**src/rtl/vga_timing_ctrl.sv**
```systemverilog
// vga_timing_ctrl: VGA pixel timebase running entirely in the clk domain.
// A clock-enable style pixel strobe (one step every CLK_DIV clocks) walks
// horizontal/vertical counters through active, front porch, sync and back
// porch, producing registered sync, active-video and pixel coordinates.
//
// Optional feature macro: VGA_FRAME_PULSE_EN
//   defined   -> frame_start pulses with pix_en at pixel (0,0) once per frame
//   undefined -> frame_start is tied low (port kept for a stable interface)
module vga_timing_ctrl #(
    parameter int unsigned CLK_DIV  = 4,
    parameter int unsigned H_ACTIVE = 640,
    parameter int unsigned H_FP     = 16,
    parameter int unsigned H_SYNC   = 96,
    parameter int unsigned H_BP     = 48,
    parameter int unsigned V_ACTIVE = 480,
    parameter int unsigned V_FP     = 10,
    parameter int unsigned V_SYNC   = 2,
    parameter int unsigned V_BP     = 33,
    parameter bit          SYNC_POL = 1'b0
) (
    input  logic       clk,
    input  logic       rst,
    input  logic       en,
    output logic       pix_en,
    output logic       hsync,
    output logic       vsync,
    output logic       active,
    output logic [9:0] x,
    output logic [9:0] y,
    output logic       frame_start
);

    localparam int unsigned H_TOTAL = H_ACTIVE + H_FP + H_SYNC + H_BP;
    localparam int unsigned V_TOTAL = V_ACTIVE + V_FP + V_SYNC + V_BP;
    localparam int unsigned DIV_W   = (CLK_DIV > 2) ? $clog2(CLK_DIV) : 1;
    localparam int unsigned H_W     = $clog2(H_TOTAL);
    localparam int unsigned V_W     = $clog2(V_TOTAL);
    localparam int unsigned XY_W    = 10;

    localparam logic [DIV_W-1:0] DIV_LAST = DIV_W'(CLK_DIV - 1);
    localparam logic [H_W-1:0]   H_LAST   = H_W'(H_TOTAL - 1);
    localparam logic [V_W-1:0]   V_LAST   = V_W'(V_TOTAL - 1);

    // Phase boundaries: first count value of each phase after ACTIVE.
    localparam logic [H_W-1:0] H_FP_START   = H_W'(H_ACTIVE);
    localparam logic [H_W-1:0] H_SYNC_START = H_W'(H_ACTIVE + H_FP);
    localparam logic [H_W-1:0] H_BP_START   = H_W'(H_ACTIVE + H_FP + H_SYNC);
    localparam logic [V_W-1:0] V_FP_START   = V_W'(V_ACTIVE);
    localparam logic [V_W-1:0] V_SYNC_START = V_W'(V_ACTIVE + V_FP);
    localparam logic [V_W-1:0] V_BP_START   = V_W'(V_ACTIVE + V_FP + V_SYNC);

    typedef enum logic [1:0] {
        PH_ACTIVE = 2'd0,
        PH_FRONT  = 2'd1,
        PH_SYNC   = 2'd2,
        PH_BACK   = 2'd3
    } phase_t;

    // Classify a horizontal count into its line phase.
    function automatic phase_t h_phase(input logic [H_W-1:0] h);
        phase_t ph;
        if (h < H_FP_START)        ph = PH_ACTIVE;
        else if (h < H_SYNC_START) ph = PH_FRONT;
        else if (h < H_BP_START)   ph = PH_SYNC;
        else                       ph = PH_BACK;
        return ph;
    endfunction

    // Classify a vertical count into its frame phase.
    function automatic phase_t v_phase(input logic [V_W-1:0] v);
        phase_t ph;
        if (v < V_FP_START)        ph = PH_ACTIVE;
        else if (v < V_SYNC_START) ph = PH_FRONT;
        else if (v < V_BP_START)   ph = PH_SYNC;
        else                       ph = PH_BACK;
        return ph;
    endfunction

    logic [DIV_W-1:0] div_cnt;
    logic [H_W-1:0]   h_cnt;
    logic [V_W-1:0]   v_cnt;

    logic             step_c;
    logic             h_wrap_c;
    logic [DIV_W-1:0] div_nxt_c;
    logic [H_W-1:0]   h_nxt_c;
    logic [V_W-1:0]   v_nxt_c;
    phase_t           h_ph_c;
    phase_t           v_ph_c;
    logic             active_nxt_c;

    // Step detection and next counter values; counters only move on a step.
    always_comb begin
        step_c       = 1'b0;
        h_wrap_c     = 1'b0;
        div_nxt_c    = div_cnt;
        h_nxt_c      = h_cnt;
        v_nxt_c      = v_cnt;

        if (en) begin
            if (div_cnt == DIV_LAST) begin
                step_c    = 1'b1;
                div_nxt_c = '0;
            end else begin
                div_nxt_c = div_cnt + DIV_W'(1);
            end
        end

        if (step_c) begin
            h_wrap_c = (h_cnt == H_LAST);
            h_nxt_c  = h_wrap_c ? '0 : (h_cnt + H_W'(1));
            if (h_wrap_c) begin
                v_nxt_c = (v_cnt == V_LAST) ? '0 : (v_cnt + V_W'(1));
            end
        end

        h_ph_c       = h_phase(h_nxt_c);
        v_ph_c       = v_phase(v_nxt_c);
        active_nxt_c = (h_ph_c == PH_ACTIVE) && (v_ph_c == PH_ACTIVE);
    end

    // Divider and raster counters; reset parks them one step before (0,0).
    always_ff @(posedge clk) begin
        if (rst) begin
            div_cnt <= '0;
            h_cnt   <= H_LAST;
            v_cnt   <= V_LAST;
        end else begin
            div_cnt <= div_nxt_c;
            h_cnt   <= h_nxt_c;
            v_cnt   <= v_nxt_c;
        end
    end

    // Registered timing outputs, refreshed on the step edge from the new counts.
    always_ff @(posedge clk) begin
        if (rst) begin
            pix_en <= 1'b0;
            hsync  <= ~SYNC_POL;
            vsync  <= ~SYNC_POL;
            active <= 1'b0;
            x      <= '0;
            y      <= '0;
        end else if (step_c) begin
            pix_en <= 1'b1;
            hsync  <= (h_ph_c == PH_SYNC) ? SYNC_POL : ~SYNC_POL;
            vsync  <= (v_ph_c == PH_SYNC) ? SYNC_POL : ~SYNC_POL;
            active <= active_nxt_c;
            x      <= active_nxt_c ? XY_W'(h_nxt_c) : '0;
            y      <= active_nxt_c ? XY_W'(v_nxt_c) : '0;
        end else begin
            pix_en <= 1'b0;
        end
    end

`ifdef VGA_FRAME_PULSE_EN
    // Frame marker: rides along with the pix_en cycle that presents (0,0).
    always_ff @(posedge clk) begin
        if (rst) begin
            frame_start <= 1'b0;
        end else begin
            frame_start <= step_c && (h_nxt_c == '0) && (v_nxt_c == '0);
        end
    end
`else
    assign frame_start = 1'b0;
`endif

endmodule
```
**config.mk**
```make
export PLATFORM = asap7
export DESIGN_NAME = vga_timing_ctrl
export DESIGN_NICKNAME = d
export VERILOG_FILES = /design/src/rtl/vga_timing_ctrl.sv
export SDC_FILE = /design/constraint.sdc
export NUM_CORES = 1
export LEC_CHECK = 0
export ABC_AREA = 1
export BUFFER_PORTS_ARGS = -buffer_cell BUFx2_ASAP7_75t_R
export CAP_MARGIN = 20
export CELL_PAD_IN_SITES_DETAIL_PLACEMENT = 1
export CELL_PAD_IN_SITES_GLOBAL_PLACEMENT = 1
export CORE_ASPECT_RATIO = 0.6
export CORE_MARGIN = 0.5
export CORE_UTILIZATION = 40
export CORNER = TC
export CTS_CLUSTER_DIAMETER = 50
export DETAILED_ROUTE_END_ITERATION = 10
export PLACE_DENSITY_LB_ADDON = 0.1
export SLEW_MARGIN = 20
export SYNTH_ARGS = -nofsm -noshare
export SYNTH_HDL_FRONTEND = slang
export SYNTH_SLANG_ARGS = --single-unit
```
**constraint.sdc**
```tcl
# times in ps, capacitances in fF
create_clock -name clk -period 340 [get_ports clk]
set_clock_uncertainty 15 [all_clocks]
set_input_delay 51 -clock clk [delete_from_list [all_inputs] [get_ports clk]]
set_output_delay 51 -clock clk [all_outputs]
set_load 1 [all_outputs]
```
After elaboration in Yosys (flattened, before gate mapping) --
Index checks and enable logic that the tools add are counted.
Word-level totals: register bits 46, input bits 3, output and inout port bits 25, word-level logic and storage cells 45
Cells by class: add/subtract/negate cells 3, magnitude comparators 6, equality and inequality tests 5, mux-type cells 19, reductions and logical operators 3
Operators by type and width (number):
- $mux 10 | 7
- $lt 10x10->1 const B | 3
- $lt 10x9->1 const B | 3
- $add 10x1->10 const B | 2
- $eq 10x10->1 const B | 2
- $mux 2 | 5
- $mux 1 | 7
- $eq 2x2->1 const B | 3
- $logic_not 2->1 | 2
- $add 2x1->2 const B | 1
- $logic_and 1x1->1 | 1

Logic depth before layout (Yosys ltp) --
Gate-level depths: netlist of run 1.
word-level depth 11, gate-level depth with buffers 13, gate-level depth less buffers 12

Least setup slack after synthesis of run 1 --
OpenSTA, ideal clock, no wires.
kind register -> register, start register div_cnt[0], end register x[4], arrival time 326.0 ps, data required time 303.8 ps, slack -22.2 ps, cell stages (with the launch flop) 14, path buffers 1, clock period less this slack 362.2 ps, path through DFFHQNx1 -> NOR2x2 -> NAND2x2 -> NOR2x2 -> NAND2x2 -> INVx6 -> NOR2x2 -> NAND2x2 -> NAND2x1 -> NOR3x1 -> NOR2x2 -> NAND2x2 -> BUFx12f -> OAI21x1
On the way: cells in the longest elaborated chain, start to end 11
Ends and longest elaborated chain:
- from (decl) | line 79 | logic [DIV_W-1:0] div_cnt;
- from (signal assigned) | line 129 | div_cnt <= div_nxt_c;
- $eq 2x2->1 * | line 101 | if (div_cnt == DIV_LAST) begin
- $mux 1 * | line 101
- $mux 1 * | line 100 | if (en) begin
- $mux 10 | line 109 | if (step_c) begin
- $lt 10x10->1 or $lt 10x9->1 (tied branches) | line 64, 74
- $mux 1 (on tied branches) | line 64, 74
- $mux 2 (on tied branches) | line 63, 73
- $mux 2 (on tied branches) | line 62, 72
- $logic_not 2->1 | line 119 | active_nxt_c = (h_ph_c == PH_ACTIVE) && (v_ph_c == PH_ACTIVE);
- $logic_and 1x1->1 | line 119
- $mux 10 | line 149 | x <= active_nxt_c ? XY_W'(h_nxt_c) : '0;
- to (signal assigned) | line 149
- to (decl) | line 28 | output logic [9:0] x,
Mark *: on every way between the ends. The rest lies on a longest branch, timed or not. A chain may end at the register's enable or synchronous reset.

Worst setup path after layout of run 1 --
start register div_cnt[1], end register x[5]
Same word-level chain as after synthesis.

==> metrics.txt, run 1 <==
CP cell instances NOR2x2 > NAND2x2 > BUFx6f > NOR2x1 > AND4x1 > NAND2x1 > XOR2x2 > NAND3x1 > NAND2x2 > BUFx6f > OAI21x1; GRT M2 Usage 22.5%; Die W 13.0 um; global-route wire length before repair 1.06 mm; status finished clean; I/O pin cnt 28; Synth top area share 37.8%; DPL Wire Length 525 um; FF+latch count, synth 45; Routed WL per cell 1.63 um; ranking of synthesized cells by area DFFHQNx1 (38%), NAND2x1 (12%), OAI21x1 (8.4%); CP Capture Type register; Startpoint Class register; Via Count 2,318; most used routing layer in global routing M2; Hold Fails Final Rpt 0; Die Y 8.21 um; cell taking the most area after synthesis DFFHQNx1; largest net degree at the start of global routing 16; Top delay family on crit path simple AND/OR/NAND/NOR gates; vias in the first global route 2,199; # DRC 0; routability cong. 0.522; drt total wl 655 um; Main synth FF type DFFHQNx1; H-tree lvl count 2; max-cap violation count 0; nets@finish 352; worst-skew pair later-pin latency 58 ps; worst min-delay path category input pin to register; slew margin rel. 80.8%; worst hold slack 8.47 ps; Clock Tree Buf Depth 2; Slew @ Worst Pin 61.5 ps; crit path kind register to register; vias per inst 5.77; clock sinks 45; clock-pin transition on the worst setup and hold timing paths 26 ps; Die ar. 107 um^2; GRT M4 Usage 2.81%; crit-path max FO 8; GRT overflow 0; ANT nets after route 0; # port buffers 25; mapped cell area 34.7 um^2; initial cell density of the core 41.4%; Yosys warning count 1; clock root buffer BUFx4; CP required 370 ps; M3 usage 13.1%; Core ar. 83.8 um^2; leak pwr 46.7 nW; Detailed Route Iter0 Violations 42; Avg Cell Area, Syn 0.126 um^2; pwr dens 6340 nW/um^2; CP arrival 367 ps; CP peak stage delay 65 ps; register area share after synthesis 37.8%; RSZ-0062 raised after global routing true; Post-Syn Instances 276; clock buffer count from CTS 5; asr flop ratio synth 0%; CTS tree built; CP Buf/Inv Count 2; fraction of layout cells with a size suffix above 1 36.0%; Min Clock Period, post-route 337 ps; final setup vio count 0; design area 42.6 um^2; Slowest cell on crit path DFFHQNx1; area delta synth->final 23.0%; post-synth cell types 26; overall power 0.270 mW; Final Max Slew Viols 0; row cnt 26; Area after DPL 40.6 um^2; FMAX 2970 MHz; All-Layer GR Usage 8.26%; first-pass detailed-route iteration total 2; VDD IR max 0.00170 V; number of diodes 0; Post-CTS Hold Buffers 0; period utilization 99.1%
metrics by stage:
step           cells  util (%)  TNS, ps  worst slack (ps)
2_1_floorplan    277         -     -379             -19.6
3_3_place_gp     384      48.5        0              3.48
3_5_place_dp     384      48.5    -1.61            -0.518
4_1_cts          393      49.6        0             0.933
5_1_grt          402      50.9    -94.2             -7.92
6_report         402      50.9        0              2.97
sequential cells by signal (all words and copies together) (netlist names):
| name | cells |
|---|---|
| y | 9 |
| pix_en | 1 |
| vsync | 1 |
| div_cnt | 2 |
| v_cnt | 10 |
| active | 1 |
| x | 10 |
| hsync | 1 |
| h_cnt | 10 |
cell usage after synthesis (all sizes together) (4+ instances only):
| master | number |
|---|---|
| AND2 | 10 |
| NAND3 | 7 |
| NOR3 | 5 |
| OR3 | 4 |
| NAND2 | 52 |
| AND3 | 5 |
| DFFHQN | 45 |
| AO21 | 4 |
| NOR2 | 35 |
| XOR2 | 8 |
| INV | 53 |
| OA21 | 4 |
| OAI21 | 25 |
| AOI21 | 5 |
| BUF | 8 |
where the power goes:
group | leakage (nW) | switching [mW] | total, mW | internal [mW]
Clock | 0.878 | 0.0510 | 0.0872 | 0.0362
Sequential | 9.78 | 0.00130 | 0.159 | 0.157
Combinational | 36.0 | 0.0149 | 0.0245 | 0.00952
final cells by class:
type | count | area, um^2
Multi-Input combinational cell | 169 | 18.4
Fill cell | 583 | 41.1
Sequential cell | 45 | 13.1
Timing Repair Buffer | 73 | 6.25
Tie cell | 2 | 0.0875
Tap cell | 52 | 1.52
Inverter | 53 | 2.45
Clock inverter | 1 | 0.0729
Clock buffer | 7 | 0.700
layer usage:
layer  vias up  part of all wire (%)  wire, um
M1         974                     -         -
M2        1251                    52       343
M3          73                    39       257
M4          20                   6.1        40
M5           0                   2.1        14
M6           0                     0         0
M7           -                     0         0
worst paths after layout:
kind	start	endpoint	slack [ps]	cells after the start
setup / recovery	div_cnt[1]	x[5]	3	11
hold / removal	rst	v_cnt[8]	8	2
setup reg to reg	div_cnt[1]	x[5]	3	11
hold reg to reg	active	active	37	1
placed cells by master (no fill, tap or decap), drive strengths merged:
master	Yosys	layout
BUF	8	80
INV	53	54
NAND2	52	52
DFFHQN	45	45
NOR2	35	35
OAI21	25	25
AND2	10	10
XOR2	8	8
NAND3	7	7
AOI21	5	5
AND3	5	5
NOR3	5	5
OA21	4	4
OR3	4	4
AO21	4	4
AND4	2	2
TIELO	1	2
OR4	1	1
XNOR2	1	1
AOI22	1	1
repair_timing:
item,in CTS,in global routing
endpoints found under the setup margin,5,20
setup buffers,1,9
endpoints found under the hold margin,0,0
gates cloned,0,0
gates resized for setup,1,6
pin swaps,2,10
cell families after synthesis:
group | after synthesis | synth area share (%)
simple gates | 121 | 35.4
xor+xnor | 9 | 4.16
buf+inv | 61 | 9.71
flops | 45 | 37.8
compound gates | 39 | 12.7
other cells | 1 | 0.126
Power figures use the tool's default switching activity.
==> run 2, diff against run 1 <==
--- a/config.mk
+++ b/config.mk
@@ -17,6 +17,7 @@
 export CTS_CLUSTER_DIAMETER = 50
 export DETAILED_ROUTE_END_ITERATION = 10
 export PLACE_DENSITY_LB_ADDON = 0.1
+export RECOVER_POWER = 100
 export SLEW_MARGIN = 20
 export SYNTH_ARGS = -nofsm -noshare
 export SYNTH_HDL_FRONTEND = slang
==> constraint.sdc (replaced) <==
# times in ps, capacitances in fF
create_clock -name clk -period 340 [get_ports clk]
set_clock_uncertainty 15 [all_clocks]
set_input_delay 68 -clock clk [delete_from_list [all_inputs] [get_ports clk]]
set_output_delay 68 -clock clk [all_outputs]
set_load 0.5 [all_outputs]
==> metrics.txt, run 2 (same netlist as run 1, synthesis figures left out) <==
Hold Fails Final Rpt 0 (unchanged); slew margin rel. 78.2% (-2.6 points); setup ws final -0.585 ps (-3.56 ps); pwr dens 6580 nW/um^2 (+3.9%); CP Buf/Inv Count 2 (unchanged); Routed WL per cell 1.64 um (+0.47%); clock-pin transition on the worst setup and hold timing paths 26 ps (about the same); routability cong. 0.522 (about the same); Die W 13.0 um (unchanged); drt total wl 663 um (+1.2%); final std cells w/o fill 405 (+0.75%); number of diodes 0 (unchanged); leak pwr 46.8 nW (+0.32%); multi-input logic area 18.4 um^2 (-0.32%); Post-CTS Hold Buffers 0 (unchanged); row cnt 26 (unchanged); Slowest cell on crit path DFFHQNx1; H-tree lvl count 2 (unchanged); RSZ-0062 raised after global routing true; GRT overflow 0 (unchanged); clock root buffer BUFx4; VDD IR max 0.00190 V (+12%); worst-skew pair later-pin latency 58 ps (about the same); period utilization 100% (+1.0 points); max-cap violation count 0 (unchanged); placed cells 393 (+2.3%); crit path kind register to register; # port buffers 25 (unchanged); crit-path max FO 6 (-2); nets@finish 355 (+0.85%); I/O pin cnt 28 (unchanged); fraction of layout cells with a size suffix above 1 35.7% (-0.31 points); most frequent cells in the layout INVx1 (50), NAND2x1 (46), DFFHQNx1 (45); # fillers 622 (+6.7%); clock buffer count from CTS 5 (unchanged); CP arrival 370 ps (+3 ps); FMAX 2940 MHz (-1.0%); area delta synth->final 23.8%; failing checks negative setup slack; Sequential Area 13.1 um^2 (unchanged); Clock Tree Buf Depth 2 (unchanged); ANT nets after route 0 (unchanged); vias per inst 5.72 (-0.87%); Top delay family on crit path simple AND/OR/NAND/NOR gates; dpl ws -11.8 ps (-11.3 ps); final setup vio count 1 (+1); # DRC 0 (unchanged); Layout Utilization 51.3% (+0.35 points); Min Clock Period, post-route 341 ps (+3.56 ps); largest net degree at the start of global routing 16 (unchanged); CTS tree built; Largest regs h_cnt (10), v_cnt (10), x (10); CP cell instances NOR2x1 > NAND2x2 > BUFx3 > NOR2x1 > AND4x1 > NAND2x1 > XOR2x2 > NAND3x2 > NAND2x2 > BUFx4f > OAI21x1; global-route wire length before repair 1.10 mm (+3.6%); All-Layer GR Usage 8.45% (+0.19 points); first-pass detailed-route iteration total 2 (unchanged); Core ar. 83.8 um^2 (unchanged); Slew @ Worst Pin 69.6 ps (+8.18 ps); initial cell density of the core 41.4% (unchanged); Startpoint Class register; DPL Wire Length 543 um (+3.4%); Die ar. 107 um^2 (unchanged); CP peak stage delay 70 ps (+5 ps); vias in the first global route 2,272 (+3.3%); TNS Setup -0.585 ps (-0.585 ps); worst min-delay path category input pin to register; overall power 0.283 mW (+4.6%); CP Capture Type register; Via Count 2,315 (-0.13%); Detailed Route Iter0 Violations 16 (-62%); Die Y 8.21 um (unchanged); commonest non-fill, non-tap cell in the layout INVx1; clock sinks 45 (unchanged); status finished with violations; Final Max Slew Viols 0 (unchanged); CP required 369 ps (about the same)
-- run 2: layout make-up --
cell class                      instances  share of cell area (%)
Tap cell                               52                    3.53
Sequential cell                        45                    30.6
Clock buffer                            8                    2.21
Inverter                               53                    5.64
Multi-Input combinational cell        169                    42.8
Tie cell                                2                   0.204
Timing Repair Buffer                   76                    15.0
-- run 2: worst paths after layout --
path                            slack, ps  endpoint  startpoint  depth (start not counted)
worst max-delay path                 -0.6      x[9]    v_cnt[0]                         11
worst min-delay path                   25  v_cnt[8]         rst                          2
worst max register to register       -0.6      x[9]    v_cnt[0]                         11
worst min register to register         37    active      active                          1
-- run 2: metal layers --
layer | wire [um] | vias up | share of wire, % | GRT usage, %
M1 | - | 980 | - | -
M2 | 348 | 1245 | 52 | 23.5
M3 | 260 | 72 | 39 | 13.4
M4 | 40 | 18 | 6.0 | 2.78
M5 | 12 | 0 | 1.8 | 1.83
M6 | 0 | 0 | 0 | 0
M7 | 0 | - | 0 | 0
-- run 2: power by group --
group	total, mW	leakage [nW]	switching [mW]	internal (mW)
clock network	0.100	1.18	0.0508	0.0497
registers	0.159	9.78	0.00128	0.157
logic	0.0235	35.9	0.0145	0.00906
-- run 2: per-stage QoR --
step,hold WS (ps),cell area (um^2)
floorplan,35.2,34.7
global placement,37.8,41.4
detailed placement,37.6,41.4
CTS,25.2,42.6
global route,26.1,42.9
finish,24.7,42.9
-- run 2: timing repair --
| item | 4_1_cts | 5_1_grt |
|---|---|---|
| hold endpoints to repair | 0 | 0 |
| gates resized for setup | 3 | 2 |
| pin swaps | 3 | 5 |
| endpoints found under the setup margin | 20 | 20 |
| setup buffers | 1 | 3 |
==> run 3, diff against run 2 <==
--- a/config.mk
+++ b/config.mk
@@ -14,6 +14,7 @@
 export CORE_MARGIN = 0.5
 export CORE_UTILIZATION = 40
 export CORNER = TC
+export CTS_BUF_LIST = BUFx4_ASAP7_75t_R BUFx8_ASAP7_75t_R BUFx16f_ASAP7_75t_R
 export CTS_CLUSTER_DIAMETER = 50
 export DETAILED_ROUTE_END_ITERATION = 10
 export PLACE_DENSITY_LB_ADDON = 0.1
==> metrics.txt, run 3 (same netlist as run 1, synthesis figures left out) <==
DPL Wire Length 543 um (unchanged); r2r setup slk -0.2 ps (about the same); Die Y 8.21 um (unchanged); CP cell instances NOR2x1 > NAND2x2 > BUFx3 > NOR2x1 > AND4x1 > NAND2x1 > XOR2x2 > NAND3x2 > NAND2x2 > BUFx4f > OAI21x1; area delta synth->final 23.8% (unchanged); worst hold slack 24.4 ps (-0.306 ps); Clock Tree Buf Depth 2 (unchanged); crit path kind register to register; commonest non-fill, non-tap cell in the layout INVx1; All-Layer GR Usage 8.51% (+0.062 points); Min Clock Period, post-route 340 ps (-0.338 ps); H-tree lvl count 2 (unchanged); # fillers 624 (+0.32%); final setup vio count 1 (unchanged); Slowest cell on crit path DFFHQNx1; setup ws final -0.247 ps (+0.338 ps); clock root buffer BUFx4; FMAX 2940 MHz (about the same); CP Capture Type register; ANT nets after route 0 (unchanged); most frequent cells in the layout INVx1 (50), NAND2x1 (46), DFFHQNx1 (45); largest net degree at the start of global routing 16 (unchanged); status finished with violations; Slew @ Worst Pin 69.7 ps (+0.0298 ps); first-pass detailed-route iteration total 2 (unchanged); initial cell density of the core 41.4% (unchanged); I/O pin cnt 28 (unchanged); clock buffer count from CTS 5 (unchanged); RSZ-0062 raised after global routing true; global-route wire length before repair 1.10 mm (+0.18%); slew margin rel. 78.2% (about the same); worst-skew pair later-pin latency 58 ps (about the same); clock sinks 45 (unchanged); # port buffers 25 (unchanged); WL M3 260 um (unchanged); Routed WL per cell 1.64 um (unchanged); Post-CTS Hold Buffers 0 (unchanged); Detailed Route Iter0 Violations 17 (+1); leak pwr 46.9 nW (+0.17%); clock-pin transition on the worst setup and hold timing paths 26 ps (about the same); # DRC 0 (unchanged); failing checks negative setup slack; Core ar. 83.8 um^2 (unchanged); Top delay family on crit path simple AND/OR/NAND/NOR gates; pwr dens 6520 nW/um^2 (-0.92%); crit-path max FO 6 (unchanged); TNS Setup -0.247 ps (+0.338 ps); Final Max Slew Viols 0 (unchanged); CP arrival 370 ps (about the same); CP Buf/Inv Count 2 (unchanged); DRT M2 WL 348 um (unchanged); row cnt 26 (unchanged); Startpoint Class register; Largest regs h_cnt (10), v_cnt (10), x (10); nets@finish 355 (unchanged); Via Count 2,304 (-0.48%); vias per inst 5.69 (-0.48%); fraction of layout cells with a size suffix above 1 35.7% (unchanged); CP peak stage delay 70 ps (about the same); max-cap violation count 0 (unchanged); number of diodes 0 (unchanged); vias in the first global route 2,280 (+0.35%); Die ar. 107 um^2 (unchanged); multi-input logic area 18.4 um^2 (unchanged); routed wl M4 40 um (unchanged); VDD IR max 0.00188 V (-1.2%); period utilization 100% (about the same); CTS tree built; Sequential Area 13.1 um^2 (unchanged); CP required 370 ps (about the same); drt total wl 663 um (unchanged); Hold Fails Final Rpt 0 (unchanged); routability cong. 0.522 (unchanged); Die W 13.0 um (unchanged); GRT overflow 0 (unchanged); worst min-delay path category input pin to register
run 3: stage by stage:
| step | area (um^2) | setup WS (ps) | instances | utilization (%) | total power, mW |
|---|---|---|---|---|---|
| after floorplan | 34.7 | -19.6 | 277 | - | 0.182 |
| after global placement | 41.4 | -4.60 | 393 | 49.5 | 0.189 |
| after detailed placement | 41.4 | -11.8 | 393 | 49.5 | 0.189 |
| after CTS | 42.5 | 0.938 | 402 | 50.8 | 0.283 |
| after global routing | 42.9 | -11.6 | 405 | 51.3 | 0.288 |
| final | 42.9 | -0.247 | 405 | 51.3 | 0.280 |
run 3: path summary, 6_finish.rpt:
path,depth (start not counted),endpoint,from
worst max-delay path,11,x[9],v_cnt[0]
worst min-delay path,2,v_cnt[8],rst
worst min register to register,1,active,active
worst max register to register,11,x[9],v_cnt[0]
run 3: cell type report:
class / instances / share of cell area [%]
Timing Repair Buffer: 76 / 15.1
Tie cell: 2 / 0.204
Multi-Input combinational cell: 169 / 42.8
Sequential cell: 45 / 30.6
Tap cell: 52 / 3.53
Clock inverter: 1 / 0.136
Inverter: 53 / 5.64
Clock buffer: 7 / 2.00
run 3: timing repair:
item,4_1_cts,5_1_grt
setup buffers,1,3
setup endpoints to repair,20,20
pin swaps,3,5
resized for setup,3,2
run 3: power breakdown:
| part | leakage (nW) | switching, mW | internal [mW] |
|---|---|---|---|
| Sequential | 9.78 | 0.00128 | 0.157 |
| Clock | 1.13 | 0.0507 | 0.0471 |
| Combinational | 36.0 | 0.0144 | 0.00918 |
run 3: routing by layer:
layer | GRT usage (%) | share of wire [%]
M2 | 23.4 | 52
M3 | 13.5 | 39
M4 | 2.78 | 6.0
M5 | 2.19 | 2.1
M6 | 0 | 0
M7 | 0 | 0
